--- src/rtl/ram_rr_arbiter.sv ---
// Two-requester round-robin arbiter and sequencer in front of a single-port
// synchronous RAM. After reset, and whenever clr is pulsed while
// arbitrating, it zero-fills the whole RAM.
module ram_rr_arbiter #(
  parameter int unsigned ADDR_WIDTH = 10,
  parameter int unsigned DATA_WIDTH = 4
) (
  input  logic                  clk,
  input  logic                  reset,
  input  logic                  clr,
  output logic                  busy,
  input  logic                  req0,
  input  logic                  we0,
  input  logic [ADDR_WIDTH-1:0] addr0,
  input  logic [DATA_WIDTH-1:0] din0,
  output logic                  gnt0,
  output logic                  rvalid0,
  input  logic                  req1,
  input  logic                  we1,
  input  logic [ADDR_WIDTH-1:0] addr1,
  input  logic [DATA_WIDTH-1:0] din1,
  output logic                  gnt1,
  output logic                  rvalid1,
  output logic [DATA_WIDTH-1:0] rdata,
  output logic                  ram_we,
  output logic [ADDR_WIDTH-1:0] ram_addr,
  output logic [DATA_WIDTH-1:0] ram_din,
  input  logic [DATA_WIDTH-1:0] ram_dout
);

  typedef enum logic {
    ST_INIT = 1'b0,
    ST_ARB  = 1'b1
  } state_t;

  state_t                r_state;
  logic [ADDR_WIDTH-1:0] r_cnt;
  logic                  r_prio;
  logic [1:0]            r_rd_pend;
  logic [ADDR_WIDTH-1:0] r_addr_hold;
  logic [DATA_WIDTH-1:0] r_din_hold;

  logic                  w_arb;
  logic                  w_gnt0;
  logic                  w_gnt1;

  // Grant decision: only in ARB, never while reset or clr is high.
  always_comb begin
    w_arb  = (r_state == ST_ARB) && !reset && !clr;
    w_gnt0 = w_arb && req0 && (!req1 || !r_prio);
    w_gnt1 = w_arb && req1 && (!req0 ||  r_prio);
  end

  assign gnt0    = w_gnt0;
  assign gnt1    = w_gnt1;
  assign busy    = (r_state == ST_INIT);
  // Pending read returns are suppressed while reset is high; the next
  // reset edge clears them anyway.
  assign rvalid0 = r_rd_pend[0] && !reset;
  assign rvalid1 = r_rd_pend[1] && !reset;
  assign rdata   = ram_dout;

  // RAM port mux: sweep, granted requester, or idle with held address/data.
  always_comb begin
    ram_we   = 1'b0;
    ram_addr = r_addr_hold;
    ram_din  = r_din_hold;
    if (reset) begin
      ram_we = 1'b0;
    end else if (r_state == ST_INIT) begin
      ram_we   = 1'b1;
      ram_addr = r_cnt;
      ram_din  = '0;
    end else if (w_gnt0) begin
      ram_we   = we0;
      ram_addr = addr0;
      ram_din  = din0;
    end else if (w_gnt1) begin
      ram_we   = we1;
      ram_addr = addr1;
      ram_din  = din1;
    end
  end

  // Remember the last driven address/data so idle cycles hold them.
  always_ff @(posedge clk) begin
    if (reset) begin
      r_addr_hold <= '0;
      r_din_hold  <= '0;
    end else begin
      r_addr_hold <= ram_addr;
      r_din_hold  <= ram_din;
    end
  end

  // Sequencer state, sweep counter, round-robin pointer and read pipeline.
  always_ff @(posedge clk) begin
    if (reset) begin
      r_state   <= ST_INIT;
      r_cnt     <= '0;
      r_prio    <= 1'b0;
      r_rd_pend <= '0;
    end else begin
      r_rd_pend <= {w_gnt1 && !we1, w_gnt0 && !we0};
      case (r_state)
        ST_INIT: begin
          r_cnt <= r_cnt + 1'b1;
          if (r_cnt == '1) begin
            r_state <= ST_ARB;
          end
        end
        ST_ARB: begin
          if (clr) begin
            r_state <= ST_INIT;
            r_cnt   <= '0;
          end else if (w_gnt0) begin
            r_prio <= 1'b1;
          end else if (w_gnt1) begin
            r_prio <= 1'b0;
          end
        end
        default: begin
          r_state <= ST_INIT;
          r_cnt   <= '0;
        end
      endcase
    end
  end

endmodule

--- config.mk ---
export PLATFORM = asap7
export DESIGN_NAME = ram_rr_arbiter
export DESIGN_NICKNAME = d
export VERILOG_FILES = /design/src/rtl/ram_rr_arbiter.sv
export SDC_FILE = /design/constraint.sdc
export NUM_CORES = 1
export LEC_CHECK = 0
export CAP_MARGIN = 20
export CORE_MARGIN = 0.5
export CORE_UTILIZATION = 40
export CORNER = WC
export DETAILED_ROUTE_END_ITERATION = 10
export DONT_BUFFER_PORTS = 1
export PLACE_DENSITY = 0.64
export SLEW_MARGIN = 10
export SYNTH_ARGS = -nofsm -noshare
export SYNTH_HDL_FRONTEND = slang
export SYNTH_SLANG_ARGS = --single-unit
--- constraint.sdc ---
# times in ps, capacitances in fF
create_clock -name clk -period 400 [get_ports clk]
set_clock_uncertainty 5 [all_clocks]
set_input_delay 20 -clock clk [delete_from_list [all_inputs] [get_ports clk]]
set_output_delay 20 -clock clk [all_outputs]
set_load 2 [all_outputs]
==> flow_metrics.py <==
metrics = {
    "logic_synthesis": {
        "synth_xor_xnor_area_share_pct": 0,
        "syn_area_um2": 27.9,
        "synth_comb_area_leader": "compound AO/OA/AOI/OAI gates",
        "ys_seq_elements": 28,
        "synth_compound_area_share_pct": 36.7,
        "ys_warn_count": 1,
        "syn-instance-count": 233,
        "netlist.area_leader.share_pct": 29.3,
        "yosysSeqAreaShare_pct": 29.3,
        "synthSimpleGateAreaFrac_pct": 17.7,
        "synth_fa_ha_area_share_pct": 0,
        "yosys.cell_types.count": 29,
        "avgSynthCellArea_um2": 0.120,
        "yosys.area.top_type": "DFFHQNx1",
        "postSynthNetCount": 272,
        "synth_top_cells_by_area": "DFFHQNx1 29%, AO221x1 7.3%, BUFx2 6.3%, AO32x1 5.9%, OAI22x1 5.7%",
    },
    "min_path": {
        "holdPathStages": 4,
        "hold_start": "din1[0]",
        "hp-class": "input port to flip-flop",
        "min_to": "r_din_hold[0]",
    },
    "place": {
        "pre_cts_slack_ps": 30.9,
        "dp_hpwl_um": 449,
        "placed_cell_area_um2": 28.4,
        "portBuffers": 0,
        "gp_congestion": 0.541,
    },
    "routing": {
        "drtAntennaViolNets": 0,
        "wire_per_inst_um": 1.97,
        "viasPerCell": 7.23,
        "drcViolationCount": 0,
        "dr.first_iter.drc_count": 64,
        "wl_um": 709,
        "dr.pass1.iters": 4,
        "vias": 2595,
    },
    "setup_path": {
        "end_kind": "output pin",
        "r2r_slack_ps": 12,
        "crit_arrival_ps": 423,
        "startpoint_type": "flip-flop",
        "timing_worst_setup_path_type": "flip-flop to output pin",
        "rr_worst_depth": 7,
        "path_max_fanout": 5,
        "worstPathRequired_ps": 375,
        "cp_slowest_cell": "DFFHQNx1",
        "cpPeakStageDelay_ps": 104,
        "r2r_end": "r_cnt[8]",
        "cp_cell_sequence": "OR3x1 -> AO211x2 -> BUFx6f -> OR2x2 -> AO32x1",
        "crit_buf_inv": 1,
        "path_delay_family": "compound AO/OA/AOI/OAI gates",
        "timing.rr.start": "r_state",
    },
    "clock_network": {
        "cts-root-buf": "BUFx2",
        "clk_pin_slew_ps": 80,
        "numClockSinks": 28,
        "clockBufferDepth": 2,
        "tritoncts": "done",
        "insertion_delay_ps": 80,
        "htreeDepth": 1,
        "cts_buffers": 3,
    },
    "layout": {
        "area_growth_pct": 24.7,
        "final-seq-area_um2": 8.16,
        "multi_input_area_um2": 15.3,
        "drive_gt1_share_pct": 43.5,
        "fillers": 334,
        "finish.instance_area_um2": 34.8,
        "nNetsFinal": 339,
        "antenna_cells": 0,
    },
    "die": {
        "die_h_um": 9.35,
        "row_count": 30,
        "die-width_um": 9.35,
        "start_util_pct": 41.7,
        "die_area_um2": 87.5,
        "floorplan.core_area_um2": 66.9,
        "ios": 63,
    },
    "sta": {
        "fin_crit_ps": 448,
        "max_freq_ghz": 2.23,
        "hold_viol": 0,
        "finalWorstSetupSlack_ps": -47.9,
        "slew_violations": 0,
        "period_share_pct": 112,
        "hold_slack_ps": 1.94,
        "rsz0062_at_grt": "yes",
        "tightest_slew_ps": 123,
        "setup_violations": 15,
        "slew_headroom_pct": 61.5,
    },
    "pwr": {
        "p_seq_share_pct": 60.5,
        "p_switching_mw": 0.0289,
        "ir_worst_vdd_mv": 1.23,
        "power.density_nw_per_um2": 3160,
        "p_leak_nw": 511,
        "p_clk_share_pct": 25.5,
        "intPower_mw": 0.0804,
        "p_comb_share_pct": 14.0,
        "netSwitchingFraction_pct": 26.3,
    },
    "run_status": {
        "violations": "setup timing",
        "status": "finished with violations",
    },
    "grt": {
        "grt_start_max_net_pins": 18,
        "grt_pass1_vias": 2380,
        "grt_overflow": 0,
        "track_usage_pct": 9.91,
        "grt_pass1_wl_um": 1110,
    },
    "flow_run": {
        "drv_cap": 0,
    },
}
final cells by class:
cell class              instances  area share [%]
flip-flops and latches         28            23.5
multi-input cells             138            43.9
clock inverters                 1           0.209
repair buffers                 98            22.7
clock buffers                   3           0.628
well taps                      60            5.03
inverters                      31            4.11
cell usage in the layout (no fill, tap or decap), drive strengths merged:
cell,n
NOR3,1
AO32,14
OR2,6
BUF,101
NAND2,4
OA211,1
AO22,1
OAI21,4
AOI211,3
NOR2,9
NAND3,1
OAI22,11
AO211,1
OR3,6
AOI21,5
OR4,6
AND3,18
OR5,2
AO21,18
DFFHQN,28
INV,32
OA21,13
AO221,14
repair_timing:
action,4_1_cts,5_1_grt
setup endpoints to repair,17,26
setup buffers,8,5
resized for setup,16,5
pin swaps,5,7
hold buffers,60,1
endpoints found under the hold margin,28,1
layer usage:
layer	up-vias	GRT usage, %	routed length (µm)
M7	-	0	0
M6	0	0	0
M5	0	3.13	26
M4	44	2.11	75
M3	221	21.0	359
M2	1365	21.6	249
M1	965	-	-
worst register-to-register path: cells and delay by family (launching register included):
family / cells / stage delay, ps
simple gates: 2 / 125
buf+inv: 4 / 118
flops: 1 / 103
compound gates: 1 / 24
stage by stage:
stage / utilization (%) / cells / setup TNS (ps) / total power, mW
floorplan: - / 233 / -56.4 / 0.0802
global placement: 42.4 / 281 / 0 / 0.0787
detailed placement: 42.4 / 281 / 0 / 0.0787
CTS: 51.1 / 353 / -595 / 0.109
global route: 52.0 / 359 / -771 / 0.112
finish: 52.0 / 359 / -630 / 0.110
power groups by stage:
stage          clock (mW)  combinational (mW)  sequential [mW]
3_5_place_dp            0             0.00964           0.0691
3_3_place_gp            0             0.00962           0.0691
4_1_cts            0.0277              0.0151           0.0664
6_report           0.0280              0.0154           0.0665
5_1_grt            0.0294              0.0160           0.0666
2_1_floorplan           0              0.0109           0.0693
synthesized netlist by cell type:
cell type,instances
BUFx12f,1
AO21x1,18
OA21x2,13
OR4x1,6
AND3x1,18
BUFx6f,3
OAI22x1,11
OAI21x1,4
INVx4,1
INVx2,1
AO221x1,14
OR5x1,2
OR2x2,6
NOR2x1,9
INVx1,29
AO22x1,1
NAND3x1,1
OA211x2,1
AO32x1,14
AO211x2,1
OR3x2,1
AOI21x1,5
NAND2x1,4
BUFx2,24
AOI211x1,3
OR3x1,5
DFFHQNx1,28
NOR3x1,1
BUFx3,8
cell families after synthesis:
family                 Yosys count
AO/OA/AOI/OAI                   85
flip-flops                      28
buffers and inverters           67
AND/OR/NAND/NOR                 53
how the worst max path moves through the flow:
stage               startpoint         end  slack, ps  cells after the start
finish                 r_state  ram_din[1]        -48                      5
global route           r_state  ram_din[2]        -58                      5
CTS                    r_state  ram_din[1]        -42                      5
detailed placement      r_prio  ram_din[1]         31                      5
global placement        r_prio  ram_din[2]         36                      5
floorplan              r_state  ram_din[0]         -9                      8
flip-flops by register name (all words and copies together) (netlist names):
signal,flops
r_cnt,10
r_prio,1
r_din_hold,4
r_addr_hold,10
r_rd_pend,2
r_state,1
Power figures use the tool's default switching activity.
